===== config.mk =====
export PLATFORM = asap7
export DESIGN_NAME = req_arbiter_4
export DESIGN_NICKNAME = d
export VERILOG_FILES = /design/src/rtl/arb_pkg.sv /design/src/rtl/req_arbiter_4_prio_pick.sv /design/src/rtl/req_arbiter_4.sv
export SDC_FILE = /design/constraint.sdc
export NUM_CORES = 1
export LEC_CHECK = 0
export BUFFER_PORTS_ARGS = -buffer_cell BUFx2_ASAP7_75t_R
export CAP_MARGIN = 20
export CORE_ASPECT_RATIO = 0.5
export CORE_MARGIN = 0.5
export CORE_UTILIZATION = 55
export CORNER = TC
export DETAILED_ROUTE_END_ITERATION = 12
export GPL_TIMING_DRIVEN = 0
export HOLD_SLACK_MARGIN = 6.0
export PLACE_DENSITY = 0.81
export SETUP_SLACK_MARGIN = 30.0
export SLEW_MARGIN = 5
export SYNTH_ARGS = -nofsm -noshare
export SYNTH_HDL_FRONTEND = slang
export SYNTH_HIERARCHICAL = 1
export SYNTH_MINIMUM_KEEP_SIZE = 0
export SYNTH_SLANG_ARGS = --single-unit

===== constraint.sdc =====
# times in ps, capacitances in fF
create_clock -name clk -period 363 [get_ports clk]
set_input_delay 18.15 -clock clk [delete_from_list [all_inputs] [get_ports clk]]
set_output_delay 18.15 -clock clk [all_outputs]
set_load 5 [all_outputs]

===== src/rtl/arb_pkg.sv =====
// arb_pkg: shared state encoding and sizing for the four-requester arbiter.
// Rev 1.0
`default_nettype none

package arb_pkg;

  localparam int NUM_REQ          = 4;
  localparam int DEFAULT_MAX_HOLD = 8;

  typedef enum logic [1:0] {
    IDLE    = 2'd0,
    GRANT   = 2'd1,
    RELEASE = 2'd2
  } state_e;

endpackage

`default_nettype wire


===== src/rtl/req_arbiter_4_prio_pick.sv =====
// prio_pick_4: combinational 4-way picker; first set bit at or after start (start forced to 0 unless rr).
// Rev 1.0
`default_nettype none

module prio_pick_4
  import arb_pkg::*;
(
  input  logic [NUM_REQ-1:0] req_m,
  input  logic [1:0]         start,
  input  logic               rr,
  output logic [NUM_REQ-1:0] win_onehot,
  output logic [1:0]         win_id,
  output logic               any
);

  logic [1:0] base;
  logic [1:0] idx;

  // Walk from the farthest candidate back to base so the nearest set bit is the last write.
  always_comb begin
    base   = rr ? start : 2'd0;
    idx    = 2'd0;
    win_id = 2'd0;
    for (int i = NUM_REQ - 1; i >= 0; i--) begin
      idx = base + 2'(i);
      if (req_m[idx]) begin
        win_id = idx;
      end
    end
    any        = |req_m;
    win_onehot = any ? (NUM_REQ'(1) << win_id) : '0;
  end

endmodule

`default_nettype wire


===== src/rtl/req_arbiter_4.sv =====
// req_arbiter_4: four-requester arbiter, fixed or round-robin, with hold-limit forced release.
// Rev 1.0
`default_nettype none

module req_arbiter_4
  import arb_pkg::*;
#(
  parameter int MAX_HOLD = DEFAULT_MAX_HOLD,
  parameter int CNT_W    = 4
) (
  input  logic               clk,
  input  logic               rst_n,
  input  logic [NUM_REQ-1:0] req,
  input  logic               rr_mode,
  output logic [NUM_REQ-1:0] gnt,
  output logic [1:0]         gnt_id,
  output logic               gnt_valid,
  output logic               timeout
);

  localparam logic [CNT_W-1:0] HOLD_LAST = CNT_W'(MAX_HOLD - 1);

  state_e             state_q, state_d;
  logic [NUM_REQ-1:0] gnt_q, gnt_d;
  logic [NUM_REQ-1:0] mask_q, mask_d;
  logic [1:0]         gnt_id_q, gnt_id_d;
  logic [1:0]         rr_ptr_q, rr_ptr_d;
  logic [CNT_W-1:0]   hold_cnt_q, hold_cnt_d;
  logic               timeout_q, timeout_d;

  logic [NUM_REQ-1:0] req_elig;
  logic [NUM_REQ-1:0] win_onehot;
  logic [1:0]         win_id;
  logic               win_any;
  logic               owner_req;
  logic               hold_expired;

  // Mask is non-zero only in a RELEASE that followed a timeout.
  assign req_elig     = req & ~mask_q;
  assign owner_req    = req[gnt_id_q];
  assign hold_expired = (MAX_HOLD != 0) && (hold_cnt_q == HOLD_LAST);

  prio_pick_4 u_pick (
    .req_m      (req_elig),
    .start      (rr_ptr_q),
    .rr         (rr_mode),
    .win_onehot (win_onehot),
    .win_id     (win_id),
    .any        (win_any)
  );

  always_comb begin
    state_d    = state_q;
    gnt_d      = gnt_q;
    gnt_id_d   = gnt_id_q;
    rr_ptr_d   = rr_ptr_q;
    hold_cnt_d = hold_cnt_q;
    mask_d     = mask_q;
    timeout_d  = 1'b0;
    case (state_q)
      IDLE, RELEASE: begin
        mask_d = '0;
        gnt_d  = '0;
        if (win_any) begin
          gnt_d      = win_onehot;
          gnt_id_d   = win_id;
          hold_cnt_d = '0;
          state_d    = GRANT;
        end else begin
          state_d = IDLE;
        end
      end
      GRANT: begin
        if (!owner_req) begin
          state_d  = RELEASE;
          gnt_d    = '0;
          mask_d   = '0;
          rr_ptr_d = gnt_id_q + 2'd1;
        end else if (hold_expired) begin
          state_d   = RELEASE;
          gnt_d     = '0;
          mask_d    = gnt_q;
          rr_ptr_d  = gnt_id_q + 2'd1;
          timeout_d = 1'b1;
        end else if (hold_cnt_q != '1) begin
          hold_cnt_d = hold_cnt_q + 1'b1;
        end
      end
      default: begin
        state_d = IDLE;
        gnt_d   = '0;
        mask_d  = '0;
      end
    endcase
  end

  always_ff @(posedge clk or negedge rst_n) begin
    if (!rst_n) begin
      state_q    <= IDLE;
      gnt_q      <= '0;
      gnt_id_q   <= 2'd0;
      rr_ptr_q   <= 2'd0;
      hold_cnt_q <= '0;
      mask_q     <= '0;
      timeout_q  <= 1'b0;
    end else begin
      state_q    <= state_d;
      gnt_q      <= gnt_d;
      gnt_id_q   <= gnt_id_d;
      rr_ptr_q   <= rr_ptr_d;
      hold_cnt_q <= hold_cnt_d;
      mask_q     <= mask_d;
      timeout_q  <= timeout_d;
    end
  end

  assign gnt       = gnt_q;
  assign gnt_id    = gnt_id_q;
  assign gnt_valid = |gnt_q;
  assign timeout   = timeout_q;

endmodule

`default_nettype wire


; ---- After elaboration in Yosys (flattened, before gate mapping)
; Index checks and enable logic that the tools add are counted.
[op_classes]
n_addsub = 5
order_cmp = 5
n_eq_ne = 10
shift = 1
muxes = 36
bitwise_logic = 2
reduce_logical = 8
[ops]
columns = op, n
row1 = 2-to-1 mux 4 bit, 10
row2 = 2-to-1 mux 2 bit, 9
row3 = one-hot mux 4 bit (2 select lines), 2
row4 = < comparator 2 x 3 -> 1 bit (second input constant), 5
row5 = binary-select mux 1 bit (select 2 bit), 5
row6 = 2-to-1 mux 1 bit, 9
row7 = OR reduction 4 bit, 2
row8 = inequality test 2 bit (second input constant), 3
row9 = AND reduction 5 bit, 1
row10 = adder 2 x 1 -> 2 bit (second input constant), 2
row11 = adder 2 bit (second input constant), 2
row12 = adder 4 x 1 -> 4 bit (second input constant), 1
row13 = bitwise AND 4 bit, 1
row14 = equality test 4 x 3 -> 1 bit (second input constant), 1
row15 = inequality test 2 x 1 -> 1 bit (second input constant), 2
row16 = inequality test 4 bit (second input constant), 1
row17 = NOT 4 bit, 1
row18 = one-hot mux 2 bit (2 select lines), 1
row19 = AND reduction 2 bit, 2
row20 = << shifter 1 x 2 -> 4 bit (first input constant), 1
row21 = inequality test 3 bit (second input constant), 1
row22 = equality test 2 x 1 -> 1 bit (second input constant), 1
row23 = equality test 2 bit (second input constant), 1
row24 = logical NOT 2 bit, 1
row25 = 2 further kinds, 2
[totals]
reg_bits = 19
input_bits = 7
output_inout_bits = 8
elab_cells = 74

; ---- Longest topological paths before layout
; Gate-level depths: netlist of run 1.
[logic_depth]
ltp_word = 11
ltp_mapped = 10

; ---- Modules after synthesis
; The synthesis of run 1 kept the hierarchy.
[modules_own_cells]
columns = mod, instances, cells_each, area_per_inst_um2, seq_area_each_um2
row1 = req_arbiter_4, 1, 90, 13.618, 7.203
row2 = prio_pick_4, 1, 45, 4.607, 0.000

; ---- Least setup slack after synthesis of run 1
; No wires, ideal clock.
[synth_path]
path_type = reg-to-reg
startpoint = reg rr_ptr_q[0]
endpoint = reg gnt_q[0] (netlist: gnt[0])
arrival_time_ps = 280.7
t_required_ps = 340.6
slack_ps = 59.9
stages_incl_launch_ff = 10
synth_period_minus_slack_ps = 303.1
path_cell_list = DFFASRHQNx1 INVx1 BUFx6f NAND2x2 AO221x2 OA21x2 AO221x1 OA21x2 AND3x2 AO32x1
[synth_via]
elab_chain_len = 11
[synth_rtl]
columns = element, line
row1 = start: declaration, req_arbiter_4.sv:27  ; logic [1:0] rr_ptr_q, rr_ptr_d;
row2 = start signal: assignment, req_arbiter_4.sv:110  ; rr_ptr_q <= rr_ptr_d;
row3 = 2-to-1 mux 2 bit (*), req_arbiter_4_prio_pick.sv:21  ; base = rr ? start : 2'd0;
row4 = adder 2 bit, req_arbiter_4_prio_pick.sv:25  ; idx = base + 2'(i);
row5 = binary-select mux 1 bit (select 2 bit), req_arbiter_4_prio_pick.sv:26  ; if (req_m[idx]) begin
row6 = 2-to-1 mux 1 bit (not written as such), req_arbiter_4_prio_pick.sv:26
row7 = 2-to-1 mux 2 bit (3 in a row), req_arbiter_4_prio_pick.sv:26
row8 = 2-to-1 mux 2 bit (*), req_arbiter_4_prio_pick.sv:26
row9 = << shifter 1 x 2 -> 4 bit (*), req_arbiter_4_prio_pick.sv:31  ; win_onehot = any ? (NUM_REQ'(1) << win_id) : '0;
row10 = net win_onehot[0], req_arbiter_4.sv:32  ; logic [NUM_REQ-1:0] win_onehot;
row11 = 2-to-1 mux 4 bit (*), req_arbiter_4.sv:64  ; if (win_any) begin
row12 = one-hot mux 4 bit (2 select lines) (*), req_arbiter_4.sv:60  ; case (state_q)
row13 = end signal: assignment, req_arbiter_4.sv:108  ; gnt_q <= gnt_d;
row14 = end: declaration, req_arbiter_4.sv:24  ; logic [NUM_REQ-1:0] gnt_q, gnt_d;
; Mark *: on every way through the listed nets, which the timed path passes. The rest lies on a longest branch. The select of a mux whose other input is x is not followed.
; A chain may end at the register's enable or synchronous reset.

; ---- Worst setup path after layout of run 1
; Ends and elaborated chain as after synthesis.

==> results.py, run 1 <==
metrics = {
    "outcome": {
        "status": "finished clean",
    },
    "critical_path": {
        "r2r_slack_ps": 43,
        "worstPathRequired_ps": 393,
        "r2r_end": "gnt[0]$_DFFE_PN0P_",
        "critical_path_peak_fanout": 10,
        "reg2reg_from": "rr_ptr_q[0]$_DFFE_PN0P_",
        "reg2reg_depth": 9,
        "criticalPathCategory": "reg2reg",
        "arrival_ps": 350,
        "startpoint": "rr_ptr_q[0]$_DFFE_PN0P_",
        "critPathLaunchType": "flip-flop",
        "endpoint_kind": "flip-flop",
    },
    "timing": {
        "final-setup-viol-count": 0,
        "grt_setup_unrepaired": "no",
        "fin_crit_ps": 320,
        "slew-limit-headroom": 0.743,
        "fmaxAchievable_ghz": 3.13,
        "tightest_slew_ps": 82.2,
        "period_share": 0.881,
        "slew_violations": 0,
        "hold_viol_final": 0,
        "setup_tns_ps": 0,
        "finClkSkew_ps": 4.75,
    },
    "placement": {
        "place.gp.congestion": 0.514,
        "hpwl_um": 230,
        "portBuffers": 14,
        "postPlaceCellArea_um2": 20.8,
    },
    "clocking": {
        "clock-sinks": 19,
        "ctsLongestPathBuffers": 2,
        "cts-buffers-inserted": 3,
        "cts_resized": 0,
        "cts_tree": "built",
        "cts_max_level": 1,
        "path_clk_slew_ps": 34,
        "clock_latency_ps": 47,
        "clockRootBuffer": "BUFx2",
    },
    "finish": {
        "layout_common_cells": "22 x INVx1, 21 x BUFx2, 19 x DFFASRHQNx1, 19 x TIEHIx1, 12 x AND2x2",
        "area_delta_synth_final_pct": 18.0,
        "nFillCells": 164,
        "num_antenna_cells": 0,
        "fin_nets": 182,
        "final_common_cell": "INVx1",
        "fin_area_um2": 21.5,
        "final_layout_size_suffix_gt1_frac": 0.333,
        "post-route-util": 0.702,
    },
    "synth": {
        "synthFlopType": "DFFASRHQNx1",
        "synth.distinct_cells": 35,
        "syn-cell-area_um2": 18.2,
        "synth-seq-area-share": 0.395,
        "synth_cells": 135,
        "yosys_warnings": 33,
        "synthArstFlopShare": 1.00,
        "syn_avg_cell_area_um2": 0.135,
        "ys_ff_latch": 19,
    },
    "floorplan": {
        "fp-row-count": 14,
        "die_x_um": 9.14,
        "die_h_um": 5.07,
        "dieArea_um2": 46.3,
        "ios": 15,
        "initial_core_util": 0.595,
        "core_area_um2": 30.6,
    },
    "route": {
        "remaining_drc_errors": 0,
        "initialDrtViolationCount": 5,
        "wire_per_inst_um": 1.47,
        "ant_nets": 0,
        "vias_per_cell": 6.75,
        "first_pass_iters": 3,
        "vias": 1364,
        "wl_um": 296,
    },
    "pwr": {
        "ir_worst_vdd_mv": 3.23,
        "p_per_area_nw_per_um2": 16100,
        "power_leakage_nw": 14.0,
    },
    "min_path": {
        "min_path_type": "in2async",
    },
    "global_route": {
        "gr-usage-m4": 0.0250,
        "busiest_layer": "M2",
        "m3_usage": 0.165,
        "grt_overflow": 0,
        "grt.total_usage": 0.0834,
        "grt_util_m2": 0.197,
        "first_global_vias": 1147,
        "grt_pass1_wl_um": 477,
        "grt_max_degree": 20,
    },
    "run": {
        "max_cap_viol_count": 0,
    },
}
## worst max-delay path by stage
stage / to / slack (ps)
finish: gnt[0]$_DFFE_PN0P_ / 43
global route: gnt[0]$_DFFE_PN0P_ / 33
CTS: gnt[0]$_DFFE_PN0P_ / 38
detailed placement: gnt[0]$_DFFE_PN0P_ / 43
global placement: gnt[0]$_DFFE_PN0P_ / 46
floorplan: gnt[0]$_DFFE_PN0P_ / 60
## kinds of logic (layout without fill, tap and decap cells)
family,Yosys count,after routing,synth area share
xor+xnor,2,2,0.0176
buf+inv,31,52,0.103
flops,19,19,0.395
simple gates,43,43,0.219
other cells,1,19,0.00240
compound gates,39,39,0.262
## worst max-delay path: stages, from the launching register on
cell	delay (ps)
DFFASRHQNx1	65
INVx1	17
BUFx6f	25
NAND2x2	24
AO221x2	36
OA21x2	24
AO221x1	24
OA21x2	29
AND3x2	30
AO32x1	25
## cell type report
class,count,area [µm²],area share
timing repair buffer,17,1.25,0.0583
buffer,6,0.729,0.0339
sequential,19,7.20,0.335
inverter,25,1.15,0.0536
multi-input combinational,84,9.10,0.423
tie,19,0.831,0.0386
clock buffer,4,0.423,0.0197
tap,28,0.816,0.0380
## layer usage
metal,vias to the layer above,wire (µm)
M6,0,0
M3,82,142
M1,526,-
M7,-,0
M2,740,117
M4,16,28
M5,0,7
## sequential cells by signal (all words and copies together), names as in the netlist
signal      flops
state_q         2
hold_cnt_q      4
rr_ptr_q        2
mask_q          4
gnt_id          2
gnt             4
timeout         1
## per-stage QoR
stage	std cells	setup WS, ps	total power [mW]	hold WS [ps]
6_report	202	43.1	0.345	6.72
5_1_grt	202	33.2	0.357	6.27
4_1_cts	201	38.0	0.343	6.02
3_5_place_dp	195	43.0	0.303	32.3
3_3_place_gp	195	45.9	0.301	31.8
2_1_floorplan	153	59.9	0.273	-3.01
## report_power, final
part | leakage, nW | switching, mW | internal, mW | total, mW
clock network | 0.512 | 0.0196 | 0.0201 | 0.0396
registers | 2.93 | 0.0130 | 0.0714 | 0.0844
logic | 10.6 | 0.123 | 0.0986 | 0.221
## cell usage after synthesis, drive strengths merged (4+ instances only)
cell type | number | area [µm²]
AND3 | 8 | 0.714
AND2 | 12 | 1.05
OAI22 | 4 | 0.583
AO32 | 6 | 0.700
INV | 25 | 1.15
BUF | 6 | 0.729
AOI21 | 5 | 0.583
DFFASRHQN | 19 | 7.20
AND4 | 4 | 0.423
AO21 | 9 | 0.802
NAND2 | 8 | 0.758
## what timing repair did
action                                 in CTS  in global routing
endpoints found under the hold margin      19                  0
hold buffers                                2                  0
setup buffers                               0                  1
setup endpoints to repair                   0                  1
Power figures use the tool's default switching activity.
==> inputs of run 2 (changes only) <==
--- a/config.mk
+++ b/config.mk
@@ -14,7 +14,7 @@
 export DETAILED_ROUTE_END_ITERATION = 12
 export GPL_TIMING_DRIVEN = 0
 export HOLD_SLACK_MARGIN = 6.0
-export PLACE_DENSITY = 0.81
+export PLACE_DENSITY = 0.79
 export SETUP_SLACK_MARGIN = 30.0
 export SLEW_MARGIN = 5
 export SYNTH_ARGS = -nofsm -noshare
==> results.py, run 2 (synthesis gave the netlist of run 1 again) <==
metrics = {
    "finish": {
        "final_layout_size_suffix_gt1_frac": 0.333,
        "fin_cells": 202,
        "layout_common_cells": "23 x BUFx2, 22 x INVx1, 19 x DFFASRHQNx1, 19 x TIEHIx1, 12 x AND2x2",
        "final_common_cell": "BUFx2",
        "fin_area_um2": 21.4,
        "area_delta_synth_final_pct": 17.2,
        "fin_nets": 182,
        "num_antenna_cells": 0,
    },
    "global_route": {
        "first_global_vias": 1235,
        "grt_max_degree": 20,
        "grt_overflow": 0,
        "grt.total_usage": 0.0879,
        "grt_pass1_wl_um": 502,
    },
    "timing": {
        "tightest_slew_ps": 80.5,
        "hold_ws_ps": 21.2,
        "finClkSkew_ps": 3.90,
        "fmaxAchievable_ghz": 3.10,
        "fin_crit_ps": 323,
        "setup_tns_ps": 0,
        "slew-limit-headroom": 0.748,
        "period_share": 0.890,
        "grt_setup_unrepaired": "no",
        "slew_violations": 0,
        "final-setup-viol-count": 0,
        "hold_viol_final": 0,
    },
    "critical_path": {
        "arrival_ps": 352,
        "cp_num_buf_inv": 2,
        "worstPathRequired_ps": 392,
        "cp_common_cell": "OA21x2",
        "path_cells": "INVx1, BUFx6f, NAND2x2, AO221x2, OA21x2, AO221x1, OA21x2, AND3x2, AO32x1",
        "cpLargestDelayFamily": "compound AO/OA/AOI/OAI gates",
        "criticalPathCategory": "reg2reg",
        "critical_path_peak_fanout": 10,
        "max_stage_delay_ps": 68,
        "critPathLaunchType": "flip-flop",
        "reg2reg_depth": 9,
        "crit_slowest_cell": "DFFASRHQNx1",
        "endpoint_kind": "flip-flop",
        "path_depth": 9,
    },
    "clocking": {
        "clock_latency_ps": 46,
        "clockRootBuffer": "BUFx2",
        "cts-buffers-inserted": 3,
        "cts_resized": 0,
        "ctsLongestPathBuffers": 2,
        "path_clk_slew_ps": 33,
        "cts_max_level": 1,
        "cts_tree": "built",
        "clock-sinks": 19,
    },
    "route": {
        "wl_m2_um": 117,
        "vias_per_cell": 6.53,
        "remaining_drc_errors": 0,
        "wl_um": 304,
        "wire_per_inst_um": 1.50,
        "vias": 1320,
        "wl_m4_um": 25,
        "wl_m3_um": 151,
        "initialDrtViolationCount": 22,
        "ant_nets": 0,
        "first_pass_iters": 4,
    },
    "floorplan": {
        "initial_core_util": 0.595,
        "ios": 15,
        "die_h_um": 5.07,
        "fp-row-count": 14,
        "dieArea_um2": 46.3,
        "core_area_um2": 30.6,
        "die_x_um": 9.14,
    },
    "placement": {
        "dp_cells": 195,
        "postPlaceCellArea_um2": 20.8,
        "place.gp.congestion": 0.513,
        "hpwl_um": 242,
        "portBuffers": 14,
    },
    "pwr": {
        "p_per_area_nw_per_um2": 15600,
        "ir_worst_vdd_mv": 3.30,
        "power_leakage_nw": 13.7,
    },
    "outcome": {
        "status": "finished clean",
    },
    "min_path": {
        "min_path_type": "in2async",
    },
    "run": {
        "max_cap_viol_count": 0,
    },
}
[run 2: final timing paths]
| kind | from | to | slack (ps) |
|---|---|---|---|
| setup / recovery | rr_ptr_q[0]$_DFFE_PN0P_ | gnt[0]$_DFFE_PN0P_ | 40 |
| setup reg to reg | rr_ptr_q[0]$_DFFE_PN0P_ | gnt[0]$_DFFE_PN0P_ | 40 |
| hold reg to reg | mask_q[1]$_DFFE_PN0P_ | mask_q[1]$_DFFE_PN0P_ | 55 |
| hold / removal | rst_n | hold_cnt_q[1]$_DFFE_PN0P_ | 21 |
| max in group asynchronous | rst_n | timeout$_DFF_PN0_ | 317 |
| min in group clk | req[1] | state_q[1]$_DFFE_PN0P_ | 40 |
[run 2: metrics by stage]
stage                util  power (mW)  setup WS [ps]
floorplan               -       0.273           59.9
finish              0.698       0.334           40.1
detailed placement  0.681       0.305           43.4
CTS                 0.695       0.334           40.0
global route        0.698       0.346           30.3
global placement    0.681       0.302           45.1
[run 2: report_power, final]
part           switching [mW]  internal, mW  leakage (nW)
clock network          0.0189        0.0113         0.273
logic                   0.122        0.0967          10.5
registers              0.0138        0.0714          2.93
[run 2: what timing repair did]
item | 4_1_cts | 5_1_grt
setup buffers | 0 | 0
hold endpoints to repair | 19 | 7
hold buffers | 2 | 1
[run 2: final cells by class]
type	count	area, µm²
Inverter	25	1.15
Tap cell	28	0.816
Tie cell	19	0.831
Fill cell	182	9.26
Timing Repair Buffer	17	1.24
Sequential cell	19	7.20
Buffer	6	0.729
Multi-Input combinational cell	84	9.10
Clock buffer	4	0.292
[run 2: worst reg2reg max path: stages, from the launching register on]
cell and delay [ps]:
DFFASRHQNx1 68, INVx1 19, BUFx6f 26, NAND2x2 25, AO221x2 37, OA21x2 24
AO221x1 24, OA21x2 29, AND3x2 30, AO32x1 25
[run 2: routing by layer]
layer	GRT usage	part of all wire	vias up
M4	0.0267	0.082	19
M5	0.0182	0.030	0
M3	0.186	0.50	62
M1	-	-	526
M6	0	0	0
M7	0	0	-
M2	0.196	0.38	713
==> inputs of run 3 (changes only) <==
--- a/config.mk
+++ b/config.mk
@@ -14,7 +14,7 @@
 export DETAILED_ROUTE_END_ITERATION = 12
 export GPL_TIMING_DRIVEN = 0
 export HOLD_SLACK_MARGIN = 6.0
-export PLACE_DENSITY = 0.79
+export PLACE_DENSITY = 0.77
 export SETUP_SLACK_MARGIN = 30.0
 export SLEW_MARGIN = 5
 export SYNTH_ARGS = -nofsm -noshare
==> results.py, run 3 (synthesis gave the netlist of run 1 again) <==
metrics = {
    "floorplan": {
        "ios": 15,
        "core_area_um2": 30.6,
        "fp-row-count": 14,
        "die_h_um": 5.07,
        "dieArea_um2": 46.3,
        "die_x_um": 9.14,
        "initial_core_util": 0.595,
    },
    "finish": {
        "post-route-util": 0.695,
        "num_antenna_cells": 0,
        "multi_input_area_um2": 9.10,
        "fin_nets": 181,
        "nFillCells": 168,
        "final-seq-area_um2": 7.20,
        "layout_common_cells": "22 x INVx1, 22 x BUFx2, 19 x DFFASRHQNx1, 19 x TIEHIx1, 12 x AND2x2",
        "fin_cells": 201,
        "final_layout_size_suffix_gt1_frac": 0.329,
        "area_delta_synth_final_pct": 16.8,
    },
    "pwr": {
        "power_leakage_nw": 13.7,
        "p_switching_uw": 154,
        "ir_worst_vdd_mv": 2.82,
        "internal-power_uw": 179,
        "p_per_area_nw_per_um2": 15600,
        "p_clk_frac": 0.089,
        "pwr-share-comb": 0.657,
        "switching_share": 0.462,
        "sequentialPowerShare": 0.255,
    },
    "route": {
        "wl_um": 299,
        "vias_per_cell": 6.70,
        "ant_nets": 0,
        "first_pass_iters": 2,
        "remaining_drc_errors": 0,
        "wire_per_inst_um": 1.49,
        "vias": 1347,
        "initialDrtViolationCount": 14,
    },
    "global_route": {
        "grt_pass1_wl_um": 495,
        "m3_usage": 0.179,
        "first_global_vias": 1168,
        "grt_max_degree": 20,
        "grt.total_usage": 0.0870,
        "gr-usage-m4": 0.0250,
        "grt_overflow": 0,
        "busiest_layer": "M2",
        "grt_util_m2": 0.199,
    },
    "critical_path": {
        "crit_end": "gnt[0]$_DFFE_PN0P_",
        "endpoint_kind": "flip-flop",
        "r2r_end": "gnt[0]$_DFFE_PN0P_",
        "reg2reg_from": "rr_ptr_q[0]$_DFFE_PN0P_",
        "arrival_ps": 351,
        "critPathLaunchType": "flip-flop",
        "r2r_slack_ps": 42,
        "critical_path_peak_fanout": 10,
        "worstPathRequired_ps": 393,
        "startpoint": "rr_ptr_q[0]$_DFFE_PN0P_",
        "criticalPathCategory": "reg2reg",
        "reg2reg_depth": 9,
    },
    "clocking": {
        "clock_latency_ps": 46,
        "clock-sinks": 19,
        "cts_max_level": 1,
        "cts-buffers-inserted": 3,
        "clockRootBuffer": "BUFx2",
        "cts_resized": 0,
        "path_clk_slew_ps": 33,
        "ctsLongestPathBuffers": 2,
        "cts_tree": "built",
    },
    "placement": {
        "dp_cells": 195,
        "portBuffers": 14,
        "place.gp.congestion": 0.502,
        "hpwl_um": 231,
    },
    "min_path": {
        "min_path_type": "in2async",
    },
    "timing": {
        "hold_ws_ps": 6.08,
        "grt_setup_unrepaired": "no",
        "final-setup-viol-count": 0,
        "tightest_slew_ps": 82.7,
        "fmaxAchievable_ghz": 3.12,
        "slew-limit-headroom": 0.742,
        "finClkSkew_ps": 5.22,
        "setup_tns_ps": 0,
        "hold_viol_final": 0,
        "slew_violations": 0,
        "period_share": 0.884,
        "fin_crit_ps": 321,
    },
    "run": {
        "max_cap_viol_count": 0,
    },
    "outcome": {
        "status": "finished clean",
    },
}
run 3: cell count changes in the layout (fill, tap and decap cells not counted):
cell | before | now
BUFx2 | 23 | 22
run 3: area by class of cell:
type	instances	area share
clock buffers	4	0.0137
multi-input cells	84	0.427
inverters	25	0.0541
plain buffers	6	0.0342
repair buffers	16	0.0548
flip-flops and latches	19	0.338
well taps	28	0.0384
tie cells	19	0.0390
run 3: power by group through the flow:
stage | Clock (mW) | Combinational [mW] | Sequential (mW)
after global placement | 0 | 0.216 | 0.0862
after CTS | 0.0299 | 0.219 | 0.0848
after detailed placement | 0 | 0.218 | 0.0865
after global routing | 0.0319 | 0.229 | 0.0857
final | 0.0295 | 0.219 | 0.0848
after floorplan | 0 | 0.188 | 0.0848
run 3: per-stage QoR:
stage                     instance area (µm²)  power [mW]  worst slack [ps]
after global routing                     21.3       0.346              33.4
after floorplan                          19.0       0.273              59.9
after CTS                                21.3       0.333              42.0
after global placement                   20.8       0.302              45.7
final                                    21.3       0.333              42.1
after detailed placement                 20.8       0.304              44.3
run 3: metal layers:
layer / wire, µm / up-vias / share of wire
M4: 32 / 14 / 0.11
M6: 0 / 0 / 0
M2: 116 / 732 / 0.39
M5: 7 / 0 / 0.023
M1: - / 524 / -
M3: 143 / 77 / 0.48
M7: 0 / - / 0
run 3: worst min-delay path by stage:
stage | end | depth (start not counted) | startpoint | slack, ps
after floorplan | gnt[0]$_DFFE_PN0P_ | 0 | rst_n | -3
after global placement | hold_cnt_q[0]$_DFFE_PN0P_ | 1 | rst_n | 31
after detailed placement | hold_cnt_q[0]$_DFFE_PN0P_ | 1 | rst_n | 32
after CTS | hold_cnt_q[1]$_DFFE_PN0P_ | 3 | rst_n | 8
after global routing | hold_cnt_q[1]$_DFFE_PN0P_ | 3 | rst_n | 7
final | hold_cnt_q[1]$_DFFE_PN0P_ | 3 | rst_n | 6
run 3: critical path, cell delays in order, from the launching register on:
cell         delay [ps]
DFFASRHQNx1          67
INVx1                19
BUFx6f               26
NAND2x2              25
AO221x2              37
OA21x2               24
AO221x1              25
OA21x2               29
AND3x2               29
AO32x1               24
run 3: timing repair:
item                                   CTS  global route
setup buffers                            0             0
endpoints found under the hold margin   19             0
hold buffers                             2             0
